===== src/rtl/pipe_ex_mem_pkg.sv =====
// Shared CPU package for the EX/MEM pipeline register.
// Holds the default field widths, the encoding of the memory-access FSM
// states, and a small decode helper.
package pipe_ex_mem_pkg;

  localparam int DATA_W_DEF = 16;
  localparam int REG_W_DEF  = 3;

  // One-hot: each state is a single flop, so the FSM outputs come straight
  // from registers.
  typedef enum logic [2:0] {
    MEM_IDLE   = 3'b001,
    MEM_ACCESS = 3'b010,
    MEM_HELD   = 3'b100
  } mem_state_e;

  function automatic logic is_mem_op(input logic rd_op, input logic wr_op);
    return rd_op | wr_op;
  endfunction

endpackage


===== src/rtl/dff_en.sv =====
// Codebase D flip-flop cell, W bits wide, with a load enable.
// Ports:
//   clk  - rising-edge clock
//   rst  - asynchronous active-high clear
//   en   - load enable; q keeps its value when low
//   d/q  - data in / registered data out
module dff_en #(
  parameter int W = 1
) (
  input  logic         clk,
  input  logic         rst,
  input  logic         en,
  input  logic [W-1:0] d,
  output logic [W-1:0] q
);

  always_ff @(posedge clk or posedge rst) begin
    if (rst) begin
      q <= '0;
    end else if (en) begin
      q <= d;
    end
  end

endmodule


===== src/rtl/mem_access_ctl.sv =====
// Data-memory access sequencer for the EX/MEM stage.
//
//   state      | meaning
//   -----------+-----------------------------------------------------------
//   MEM_IDLE   | no access outstanding; EX/MEM register free to load
//   MEM_ACCESS | access issued, memory enabled, waiting for mem_done
//   MEM_HELD   | access finished while the pipeline was stalled; memory
//              | disabled so the completed access is not re-issued
//
// Ports:
//   clk, rst  - clock, asynchronous active-high reset
//   stall     - hazard-unit hold request
//   mem_done  - completion pulse, only meaningful in MEM_ACCESS
//   load_mem  - a memory instruction is being loaded this edge
//   mem_en    - data memory enable
//   mem_busy  - access still in flight this cycle
//   in_idle   - FSM is in MEM_IDLE
//   in_held   - FSM is in MEM_HELD
module mem_access_ctl
  import pipe_ex_mem_pkg::*;
(
  input  logic clk,
  input  logic rst,
  input  logic stall,
  input  logic mem_done,
  input  logic load_mem,
  output logic mem_en,
  output logic mem_busy,
  output logic in_idle,
  output logic in_held
);

  mem_state_e state;

  always_ff @(posedge clk or posedge rst) begin
    if (rst) begin
      state <= MEM_IDLE;
    end else begin
      case (state)
        MEM_IDLE: begin
          if (load_mem) state <= MEM_ACCESS;
        end
        MEM_ACCESS: begin
          if (mem_done) begin
            if (stall)         state <= MEM_HELD;
            else if (load_mem) state <= MEM_ACCESS;
            else               state <= MEM_IDLE;
          end
        end
        MEM_HELD: begin
          if (!stall) state <= load_mem ? MEM_ACCESS : MEM_IDLE;
        end
        default: state <= MEM_IDLE;
      endcase
    end
  end

  assign mem_en   = (state == MEM_ACCESS);
  assign mem_busy = mem_en & ~mem_done;
  assign in_idle  = (state == MEM_IDLE);
  assign in_held  = (state == MEM_HELD);

endmodule


===== src/rtl/pipe_ex_mem.sv =====
// EX/MEM pipeline register with integrated data-memory access control.
// Captures the EX-stage instruction, result/address, store data, register
// specifiers and control bits; inserts bubbles on flush or invalid input;
// holds while stalled or while a memory access is outstanding.
//
// Ports:
//   clk, rst                     - clock, asynchronous active-high reset
//   stall, flush                 - hazard hold / branch squash requests
//   valid, instruction,
//   alu_result, write_data,
//   RD, write_sel, Reg_write,
//   Mem_reg, Mem_read, Mem_write - EX-stage inputs
//   mem_done                     - data memory completion pulse
//   *_o (fields)                 - registered copies for MEM and MEM/WB
//   address_o                    - registered alu_result, memory address
//   Mem_en_o                     - data memory enable
//   mem_busy_o                   - combinational stall request upstream
module pipe_ex_mem
  import pipe_ex_mem_pkg::*;
#(
  parameter int DATA_W = DATA_W_DEF,
  parameter int REG_W  = REG_W_DEF
) (
  input  logic              clk,
  input  logic              rst,
  input  logic              stall,
  input  logic              flush,
  input  logic              valid,
  input  logic [DATA_W-1:0] instruction,
  input  logic [DATA_W-1:0] alu_result,
  input  logic [DATA_W-1:0] write_data,
  input  logic [REG_W-1:0]  RD,
  input  logic [REG_W-1:0]  write_sel,
  input  logic              Reg_write,
  input  logic              Mem_reg,
  input  logic              Mem_read,
  input  logic              Mem_write,
  input  logic              mem_done,
  output logic              valid_o,
  output logic [DATA_W-1:0] instruction_o,
  output logic [DATA_W-1:0] address_o,
  output logic [DATA_W-1:0] write_data_o,
  output logic [REG_W-1:0]  RD_o,
  output logic [REG_W-1:0]  write_sel_o,
  output logic              Reg_write_o,
  output logic              Mem_reg_o,
  output logic              Mem_read_o,
  output logic              Mem_write_o,
  output logic              Mem_en_o,
  output logic              mem_busy_o
);

  localparam int FIELDS_W = 1 + 3 * DATA_W + 2 * REG_W + 4;

  logic                in_idle;
  logic                in_held;
  logic                hold;
  logic                load_en;
  logic                bubble;
  logic                load_mem;
  logic [FIELDS_W-1:0] fields_d;
  logic [FIELDS_W-1:0] fields_q;

  assign hold = stall | mem_busy_o | in_held;

  // A flush in IDLE beats a stall; once an access is in flight the hold
  // wins, so flush can never abort it.
  assign load_en  = ~hold | (flush & in_idle);
  assign bubble   = flush | ~valid;
  assign load_mem = load_en & ~bubble & is_mem_op(Mem_read, Mem_write);

  assign fields_d = bubble ? '0 :
                    {valid, instruction, alu_result, write_data, RD, write_sel,
                     Reg_write, Mem_reg, Mem_read, Mem_write};

  dff_en #(.W(FIELDS_W)) u_fields (
    .clk (clk),
    .rst (rst),
    .en  (load_en),
    .d   (fields_d),
    .q   (fields_q)
  );

  assign {valid_o, instruction_o, address_o, write_data_o, RD_o, write_sel_o,
          Reg_write_o, Mem_reg_o, Mem_read_o, Mem_write_o} = fields_q;

  mem_access_ctl u_ctl (
    .clk      (clk),
    .rst      (rst),
    .stall    (stall),
    .mem_done (mem_done),
    .load_mem (load_mem),
    .mem_en   (Mem_en_o),
    .mem_busy (mem_busy_o),
    .in_idle  (in_idle),
    .in_held  (in_held)
  );

endmodule

===== config.mk =====
export PLATFORM = ihp-sg13g2
export DESIGN_NAME = pipe_ex_mem
export DESIGN_NICKNAME = d
export VERILOG_FILES = /design/src/rtl/pipe_ex_mem_pkg.sv /design/src/rtl/dff_en.sv /design/src/rtl/mem_access_ctl.sv /design/src/rtl/pipe_ex_mem.sv
export SDC_FILE = /design/constraint.sdc
export NUM_CORES = 1
export LEC_CHECK = 0
export ABC_AREA = 0
export BUFFER_PORTS_ARGS = -buffer_cell sg13g2_buf_1
export CAP_MARGIN = 20
export CORE_MARGIN = 24
export CORE_UTILIZATION = 53
export CTS_CLUSTER_SIZE = 5
export DETAILED_ROUTE_END_ITERATION = 8
export GPL_TIMING_DRIVEN = 0
export PLACE_DENSITY = 0.94
export SYNTH_ARGS = -nofsm -noshare
export SYNTH_HDL_FRONTEND = slang
export SYNTH_SLANG_ARGS = --single-unit

===== constraint.sdc =====
create_clock -name clk -period 3.5 [get_ports clk]
set_input_delay 0 -clock clk [delete_from_list [all_inputs] [get_ports clk]]
set_output_delay 0 -clock clk [all_outputs]
set_load 0.01 [all_outputs]

==> flow_summary.ini, run 1 <==
[outcome]
outcome = finished, violations left
violations = max-fanout violations

[pwr]
power_leakage_nw = 179
power_density_mw_per_mm2 = 249
peakVddDrop_v = 0.00245
total_power_mw = 1.89

[worst_setup_path]
startpoint_type = flip-flop
slowest_stage = buf_1
crit_chain = buf_8 > buf_1 > nor2b_2 > a21o_1 > a21o_1 > buf_4 > buf_16 > buf_1 > buf_8 > buf_1 > o21ai_1
criticalPathCategory = reg2reg
crit_path_end_kind = flip-flop
cp_top_family = buffers and inverters
max_stage_delay_ns = 0.21
cp_common_cell = buf_1
path_buf_inv = 7
crit_fanout = 8
cp.arrival_ns = 2.01
cp.required_ns = 3.70

[sta]
max_slew.worst_pin.slew_ns = 0.247
fin_crit_sh = 0.517
setup_viol = 0
relSlewSlack = 0.902
rsz0062_at_grt = false
finalCriticalPeriod_ns = 1.81
fin_ws_ns = 1.69
maxSlewViolCount = 0
whs_ns = 0.0426
tns_ns = 0
clock.fmax_ghz = 0.552
skew_ns = 0.00313
hold_viol = 0
drv_fanout = 1

[detailed_routing]
drt_iter0_drc = 512
dr_wl_metal3_mm = 6.64
wl_metal4_mm = 1.30
wl_per_cell_um = 30.8
vias_per_cell = 6.03
drtAntennaViolNets = 0
vias = 3206
wl_mm = 16.4
dr.pass1.iters = 5
drt-metal2-wl_mm = 8.37
drc_errors = 0

[placed_design]
dp_worst_setup_slack_ns = 1.78
dp_hpwl_mm = 10.1
gp_congestion = 0.581
dpl-instance-area_mm2 = 0.00617
place_inst = 451
io_buffers = 124

[logic_synthesis]
yosys.area.top_type_share = 0.602
synth_seq_cells = 62
yosysSeqAreaShare = 0.602
synth_common_cells = dfrbpq_1 (62), inv_1 (60), nand3_1 (59), o21ai_1 (59), buf_1 (11)
ys.flop_type = dfrbpq_1
synth_cell_type_count = 21
synth_area_leader_cell = dfrbpq_1
yosysMostFrequentCell = dfrbpq_1
syn_area_mm2 = 0.00505
synth_nets = 360
syn_avg_cell_area_um2 = 17.0
synth_warnings = 1
syn_inst = 296
synth_area_leaders = dfrbpq_1 (60%), nand3_1 (11%), o21ai_1 (11%), inv_1 (6.5%), buf_8 (1.9%)

[global_route]
grt_max_degree = 17
grt_pass1_wl_mm = 24.4
track_usage = 0.107
grt_pass1_vias = 3077
grt_antenna_before_repair = 0
overflow = 0

[floorplan]
design.core.area_mm2 = 0.00921
die_area_mm2 = 0.0212
ios = 125
start_util = 0.548
taps = 0
fp.dieH_um = 146
die_w_um = 146
rows = 25

[cts]
clk_path_buf_depth = 2
clk_pin_slew_worst_paths_ns = 0.03
cts_resized = 0
cts_made_buffers = 17
clockRootBuffer = buf_4
cts_tree = built
numClockSinks = 62
htreeDepth = 4
clock_latency_ns = 0.33

[final_layout]
final_area_mm2 = 0.00759
fin_util = 0.824
layout.nets = 596
fin_cells = 532
area_growth_pct = 50.3
drive_gt1_frac = 0.0545
diodes = 0

[worst_hold_path]
hp-class = in2reg

[run]
maxCapViolations = 0
-- what timing repair did --
action	CTS	global route
hold buffers	62	0
setup buffers	0	0
endpoints found under the hold margin	60	0
-- kinds of logic (layout without fill, tap and decap cells) --
| family | Yosys count | in the layout | share of synthesized area |
|---|---|---|---|
| simple gates | 84 | 84 | 0.149 |
| buf+inv | 82 | 318 | 0.122 |
| compound gates | 68 | 68 | 0.127 |
| flops | 62 | 62 | 0.602 |
-- flip-flops by register name (all words and copies together), names as in the netlist --
register and count:
u_fields.q 59, u_ctl.state 3
-- layout by cell type (no fill, tap or decap) --
cell type,netlist,final
nor2_1,4,4
a21oi_1,2,2
buf_1,11,166
dfrbpq_1,62,62
dlygate4sd3_1,0,62
buf_8,4,20
buf_4,3,4
and2_1,2,2
o21ai_1,59,59
nand2b_1,1,1
buf_16,1,1
a22oi_1,2,2
nand3b_1,1,1
nor2b_2,1,1
buf_2,3,3
nand3_1,59,59
a21o_1,3,3
or2_1,4,4
a221oi_1,2,2
nor2b_1,5,5
inv_1,60,62
nand2_1,7,7
-- worst paths after layout --
| check | start | to | slack [ns] | cells after the start |
|---|---|---|---|---|
| worst max-delay path | u_ctl.state[1]$_DFFE_PP0P_ | u_fields.q[10]$_DFFE_PP0P_ | 1.69 | 11 |
| worst min-delay path | mem_done | u_ctl.state[1]$_DFFE_PP0P_ | 0.04 | 4 |
| worst max register to register | u_ctl.state[1]$_DFFE_PP0P_ | u_fields.q[10]$_DFFE_PP0P_ | 1.69 | 11 |
| worst min register to register | u_fields.q[32]$_DFFE_PP0P_ | u_fields.q[32]$_DFFE_PP0P_ | 0.29 | 2 |
| max in group asynchronous | rst | u_fields.q[50]$_DFFE_PP0P_ | 2.88 | 5 |
| min in group asynchronous | rst | u_fields.q[6]$_DFFE_PP0P_ | 0.05 | 3 |
-- routing by layer --
metal / global-route usage / part of all wire
Metal5: 0 / 0.0032
Metal4: 0.0113 / 0.080
Metal3: 0.149 / 0.41
Metal2: 0.284 / 0.51
-- layout make-up --
type / count / area [µm²]
Clock inverter: 2 / 10.9
Timing Repair Buffer: 217 / 2140
Fill cell: 300 / 1620
Clock buffer: 17 / 392
Multi-Input combinational cell: 152 / 1390
Inverter: 60 / 327
Buffer: 22 / 290
Sequential cell: 62 / 3040
-- worst register-to-register path, delay by kind of cell, from the launching register on --
kind / cells / stage delay, ns
DFF: 1 / 0.20
AOI/OAI and AO/OA: 3 / 0.36
and+or+nand+nor: 1 / 0.17
buffers and inverters: 7 / 0.96
-- power breakdown --
part / internal [mW] / switching, mW / total (mW)
logic: 0.125 / 0.174 / 0.299
registers: 1.02 / 0.0178 / 1.04
clock network: 0.345 / 0.201 / 0.546
total: 1.49 / 0.393 / 1.89
No activity file was read; power rests on OpenSTA's default activity.
==> inputs of run 2 (changes only) <==
--- a/config.mk
+++ b/config.mk
@@ -9,11 +9,11 @@
 export BUFFER_PORTS_ARGS = -buffer_cell sg13g2_buf_1
 export CAP_MARGIN = 20
 export CORE_MARGIN = 24
-export CORE_UTILIZATION = 53
+export CORE_UTILIZATION = 44
 export CTS_CLUSTER_SIZE = 5
 export DETAILED_ROUTE_END_ITERATION = 8
 export GPL_TIMING_DRIVEN = 0
-export PLACE_DENSITY = 0.94
+export PLACE_DENSITY = 0.84
 export SYNTH_ARGS = -nofsm -noshare
 export SYNTH_HDL_FRONTEND = slang
 export SYNTH_SLANG_ARGS = --single-unit
==> constraint.sdc (replaced) <==
create_clock -name clk -period 1.5 [get_ports clk]
set_input_delay 0 -clock clk [delete_from_list [all_inputs] [get_ports clk]]
set_output_delay 0 -clock clk [all_outputs]
set_load 0.01 [all_outputs]
==> run 2 against run 1 <==
- first-iteration DRC count fell by 61%
- sequential cell count did not move
- cell area rose by 0.48%
- maximum frequency rose by 31%
- register-to-register slack got worse by 1.6 ns
- clock-buffer cell count did not move
- non-clock buffer count did not move
- the flow still finishes with violations (max-fanout violations)
- power rose by 130%
- routed wire length fell by 13%
==> flow_summary.ini, run 2 (same netlist as run 1, synthesis figures left out) <==
[outcome]
outcome = finished, violations left
violations = max-fanout violations

[pwr]
power_density_mw_per_mm2 = 572
peakVddDrop_v = 0.00747
power_leakage_nw = 270

[sta]
drv_fanout = 1
setup_viol = 0
tns_ns = 0
maxSlewViolCount = 0
finalCriticalPeriod_ns = 1.38
hold_viol = 0
skew_ns = 0.00457
fin_crit_sh = 0.921
rsz0062_at_grt = false
max_slew.worst_pin.slew_ns = 0.229
whs_ns = 0.0274
relSlewSlack = 0.909
clock.fmax_ghz = 0.724

[detailed_routing]
drt-metal2-wl_mm = 7.66
wl_mm = 14.2
dr_wl_metal3_mm = 5.84
drt_iter0_drc = 202
dr.pass1.iters = 5
drc_errors = 0
drtAntennaViolNets = 0
vias = 2866
wl_per_cell_um = 26.7
vias_per_cell = 5.39
wl_metal4_um = 685

[worst_setup_path]
cp_common_cell = buf_8
max_stage_delay_ns = 0.19
cp.required_ns = 1.71
r2r_cells = 11
reg2reg_slack_ns = 0.12
slowest_stage = dfrbpq_1
crit_chain = buf_8 > buf_4 > nor2b_2 > a21o_1 > a21o_1 > buf_4 > buf_16 > buf_8 > buf_8 > buf_2 > o21ai_1
crit_fanout = 8
cp.arrival_ns = 1.59
startpoint_type = flip-flop
crit_path_start = u_ctl.state[1]$_DFFE_PP0P_
r2r-end = u_fields.q[17]$_DFFE_PP0P_
criticalPathCategory = reg2reg
crit_path_end = u_fields.q[17]$_DFFE_PP0P_
crit_path_end_kind = flip-flop
r2r_start = u_ctl.state[1]$_DFFE_PP0P_

[cts]
numClockSinks = 62
clock_latency_ns = 0.33
clk_pin_slew_worst_paths_ns = 0.03
cts_tree = built
htreeDepth = 4
clockRootBuffer = buf_4
cts_setup_buffers = 0
clk_path_buf_depth = 2
cts_made_buffers = 17

[global_route]
track_usage = 0.0824
grt_pass1_wl_mm = 21.5
grt_antenna_before_repair = 0
overflow = 0
grt_pass1_vias = 2911
grt_max_degree = 17

[final_layout]
layout_common_cells = buf_1 (160), inv_1 (62), dlygate4sd3_1 (62), dfrbpq_1 (62)
fin_cells = 532
largest_register_ffs = 59
largest_registers = u_fields.q (59), u_ctl.state (3)
final_common_cell = buf_1
top_register = u_fields.q
drive_gt1_frac = 0.0658
diodes = 0
layout.nets = 596
area_growth_pct = 51.1

[placed_design]
place_inst = 451
io_buffers = 124
dp_hpwl_mm = 10.1
gp_congestion = 0.575

[floorplan]
design.core.area_mm2 = 0.0109
die_w_um = 155
start_util = 0.462
rows = 27
fp.dieH_um = 155
taps = 0
ios = 125
die_area_mm2 = 0.0241

[worst_hold_path]
hp-class = in2async

[run]
maxCapViolations = 0
## run 2: cell count changes in the layout (fill, tap and decap cells not counted)
cell / previous run / this run
buf_8: 20 / 21
buf_4: 4 / 6
buf_1: 166 / 160
buf_2: 3 / 6
## run 2: where the power goes
part / internal, mW / switching, mW
Clock: 0.806 / 0.455
Sequential: 2.39 / 0.0356
Combinational: 0.299 / 0.376
Total: 3.49 / 0.867
## run 2: routing by layer
| layer | vias up | GRT usage | share of wire |
|---|---|---|---|
| Metal1 | 1488 | - | - |
| Metal2 | 1275 | 0.219 | 0.54 |
| Metal3 | 103 | 0.120 | 0.41 |
| Metal5 | - | 0 | 0 |
| Metal4 | 0 | 0.00285 | 0.048 |
## run 2: worst min path at each step
stage,to,slack (ns),cells after the start
6_report,u_fields.q[48]$_DFFE_PP0P_,0.03,3
5_1_grt,u_ctl.state[0]$_DFFE_PP1P_,0.03,5
4_1_cts,u_ctl.state[0]$_DFFE_PP1P_,0.01,5
3_5_place_dp,u_fields.q[2]$_DFFE_PP0P_,0.17,3
3_3_place_gp,u_fields.q[34]$_DFFE_PP0P_,0.17,3
2_1_floorplan,u_ctl.state[2]$_DFFE_PP0P_,0.09,2
## run 2: per-stage QoR
| stage | utilization | setup WS [ns] | instance area, µm² | power (mW) |
|---|---|---|---|---|
| floorplan | - | 0.205 | 5050 | 2.76 |
| global placement | 0.544 | -0.233 | 5950 | 2.94 |
| detailed placement | 0.565 | -0.225 | 6170 | 3.01 |
| CTS | 0.696 | 0.0174 | 7600 | 4.37 |
| global route | 0.698 | 0.0201 | 7620 | 4.54 |
| finish | 0.698 | 0.119 | 7620 | 4.36 |
## run 2: area by class of cell
class | count | area, µm²
fill | 503 | 3300
sequential | 62 | 3040
timing repair buffer | 217 | 2170
multi-input combinational | 152 | 1390
clock buffer | 17 | 392
inverter | 60 | 327
buffer | 22 | 292
clock inverter | 2 | 10.9
## run 2: timing repair
item                                   4_1_cts  5_1_grt
endpoints found under the hold margin       60        0
setup endpoints to repair                   30       40
cloned                                       0        0
resized for setup                            6        4
hold buffers                                62        0
## run 2: critical path: cells and delay by family, from the launching register on
kind | cells | cell delay (ns)
DFF | 1 | 0.19
buffers and inverters | 7 | 0.63
AOI/OAI and AO/OA | 3 | 0.31
and+or+nand+nor | 1 | 0.12
==> inputs of run 3 (changes only) <==
--- a/config.mk
+++ b/config.mk
@@ -6,11 +6,11 @@
 export NUM_CORES = 1
 export LEC_CHECK = 0
 export ABC_AREA = 0
-export BUFFER_PORTS_ARGS = -buffer_cell sg13g2_buf_1
+export BUFFER_PORTS_ARGS = -buffer_cell sg13g2_buf_4
 export CAP_MARGIN = 20
 export CORE_MARGIN = 24
 export CORE_UTILIZATION = 44
-export CTS_CLUSTER_SIZE = 5
+export CTS_CLUSTER_SIZE = 6
 export DETAILED_ROUTE_END_ITERATION = 8
 export GPL_TIMING_DRIVEN = 0
 export PLACE_DENSITY = 0.84
==> run 3 against run 2 <==
- clock power is essentially flat
- largest cell class is now buffers
- largest power group unchanged
- the run still ends with max-fanout violations unresolved
- highest routed layer unchanged
- maximum frequency fell by 1.6%
- via count rose by 2.4%
==> flow_summary.ini, run 3 (same netlist as run 1, synthesis figures left out) <==
[worst_setup_path]
slowest_stage = dfrbpq_1
startpoint_type = flip-flop
criticalPathCategory = reg2out
crit_path_end_kind = primary output
r2r_cells = 11
max_stage_delay_ns = 0.19
crit_chain = buf_8 > buf_4 > nor2b_2 > buf_1 > buf_1 > buf_1 > buf_1 > buf_1 > buf_1 > and2_1 > buf_4
crit_fanout = 8
cp.required_ns = 1.50
r2r-end = u_fields.q[5]$_DFFE_PP0P_
cp_common_cell = buf_1
reg2reg_slack_ns = 0.11
cp.arrival_ns = 1.40
r2r_start = u_ctl.state[1]$_DFFE_PP0P_

[worst_hold_path]
hp-start = mem_done
min_to = u_ctl.state[1]$_DFFE_PP0P_
hp-class = in2reg
whs_path_depth = 4

[sta]
clock.fmax_ghz = 0.712
drv_fanout = 1
skew_ns = 0.00254
relSlewSlack = 0.905
fin_crit_sh = 0.936
finalCriticalPeriod_ns = 1.40
fin_ws_ns = 0.0955
maxSlewViolCount = 0
max_slew.worst_pin.slew_ns = 0.238
hold_viol = 0
setup_viol = 0

[placed_design]
dp_worst_setup_slack_ns = -0.239
io_buffers = 124
gp_congestion = 0.576
dp_hpwl_mm = 10.9
dpl-instance-area_mm2 = 0.00706

[global_route]
grt_max_degree = 17
track_usage = 0.0853
grt_pass1_wl_mm = 22.3
grt_pass1_vias = 3039
grt_antenna_before_repair = 0
overflow = 0

[outcome]
violations = max-fanout violations
outcome = finished, violations left

[floorplan]
fp.dieH_um = 155
ios = 125
design.core.area_mm2 = 0.0109
taps = 0
start_util = 0.462
die_w_um = 155
rows = 27
die_area_mm2 = 0.0241

[detailed_routing]
drt_iter0_drc = 219
vias_per_cell = 5.46
wl_mm = 14.9
dr.pass1.iters = 4
drc_errors = 0
drtAntennaViolNets = 0
vias = 2935
wl_per_cell_um = 27.6

[final_layout]
layout.nets = 602
diodes = 0
largest_registers = u_fields.q (59), u_ctl.state (3)
drive_gt1_frac = 0.296
top_register = u_fields.q
largest_register_ffs = 59
fillCellCount = 411
area_growth_pct = 70.0
final_common_cell = buf_4
layout_common_cells = buf_4 (132), inv_1 (62), dlygate4sd3_1 (62), dfrbpq_1 (62)
final_area_mm2 = 0.00858

[pwr]
power_leakage_nw = 245
power_density_mw_per_mm2 = 527
peakVddDrop_v = 0.00482
total_power_mw = 4.52

[cts]
cts_tree = built
clk_pin_slew_worst_paths_ns = 0.03
clock_latency_ns = 0.32
htreeDepth = 4
numClockSinks = 62
clk_path_buf_depth = 2
clockRootBuffer = buf_4
cts_made_buffers = 17

[run]
maxCapViolations = 0
run 3: through the flow:
step	hold slack [ns]	util	std cells	TNS (ns)
3_3_place_gp	0.174	0.627	420	-13.23
3_5_place_dp	0.175	0.647	450	-5.44
5_1_grt	0.0132	0.785	538	-0.0147
2_1_floorplan	0.0901	-	296	0
4_1_cts	0.0126	0.777	531	0
6_report	0.0251	0.785	538	0
run 3: what timing repair did:
item / 4_1_cts / 5_1_grt
hold buffers: 62 / 0
gates resized for setup: 6 / 6
setup buffers: 0 / 7
gates cloned: 0 / 0
endpoints found under the setup margin: 30 / 45
hold endpoints to repair: 60 / 0
run 3: cell type report:
cell class,instances,area [µm²],share of cell area
Sequential cell,62,3040,0.354
Buffer,22,292,0.0341
Multi-Input combinational cell,152,1390,0.162
Timing Repair Buffer,223,3130,0.365
Inverter,60,327,0.0381
Clock inverter,2,10.9,0.00127
Clock buffer,17,392,0.0457
run 3: worst max-delay path by stage:
stage / cells after the start / to / start
4_1_cts: 11 / u_fields.q[18]$_DFFE_PP0P_ / u_ctl.state[1]$_DFFE_PP0P_
6_report: 11 / Mem_en_o / u_ctl.state[1]$_DFFE_PP0P_
3_3_place_gp: 2 / u_fields.q[55]$_DFFE_PP0P_ / rst
5_1_grt: 11 / Mem_en_o / u_ctl.state[1]$_DFFE_PP0P_
2_1_floorplan: 1 / u_ctl.state[0]$_DFFE_PP1P_ / rst
3_5_place_dp: 11 / u_fields.q[18]$_DFFE_PP0P_ / u_ctl.state[1]$_DFFE_PP0P_
run 3: worst max-delay path: cells and delay by family, from the launching register on:
kind	cells	cell delay (ns)
and+or+nand+nor	2	0.22
DFF	1	0.19
buffers and inverters	9	0.67
run 3: routing by layer:
| layer | routed length (µm) | share of wire | vias up | global-route usage |
|---|---|---|---|---|
| Metal5 | 0 | 0 | - | 0 |
| Metal4 | 497 | 0.033 | 0 | 0.00171 |
| Metal3 | 6170 | 0.42 | 86 | 0.127 |
| Metal2 | 8190 | 0.55 | 1346 | 0.224 |
| Metal1 | - | - | 1503 | - |
run 3: where the power goes:
| group | internal (mW) | switching (mW) | total, mW |
|---|---|---|---|
| clock | 0.805 | 0.451 | 1.26 |
| combinational | 0.423 | 0.404 | 0.827 |
| sequential | 2.39 | 0.0437 | 2.43 |
| total | 3.62 | 0.898 | 4.52 |
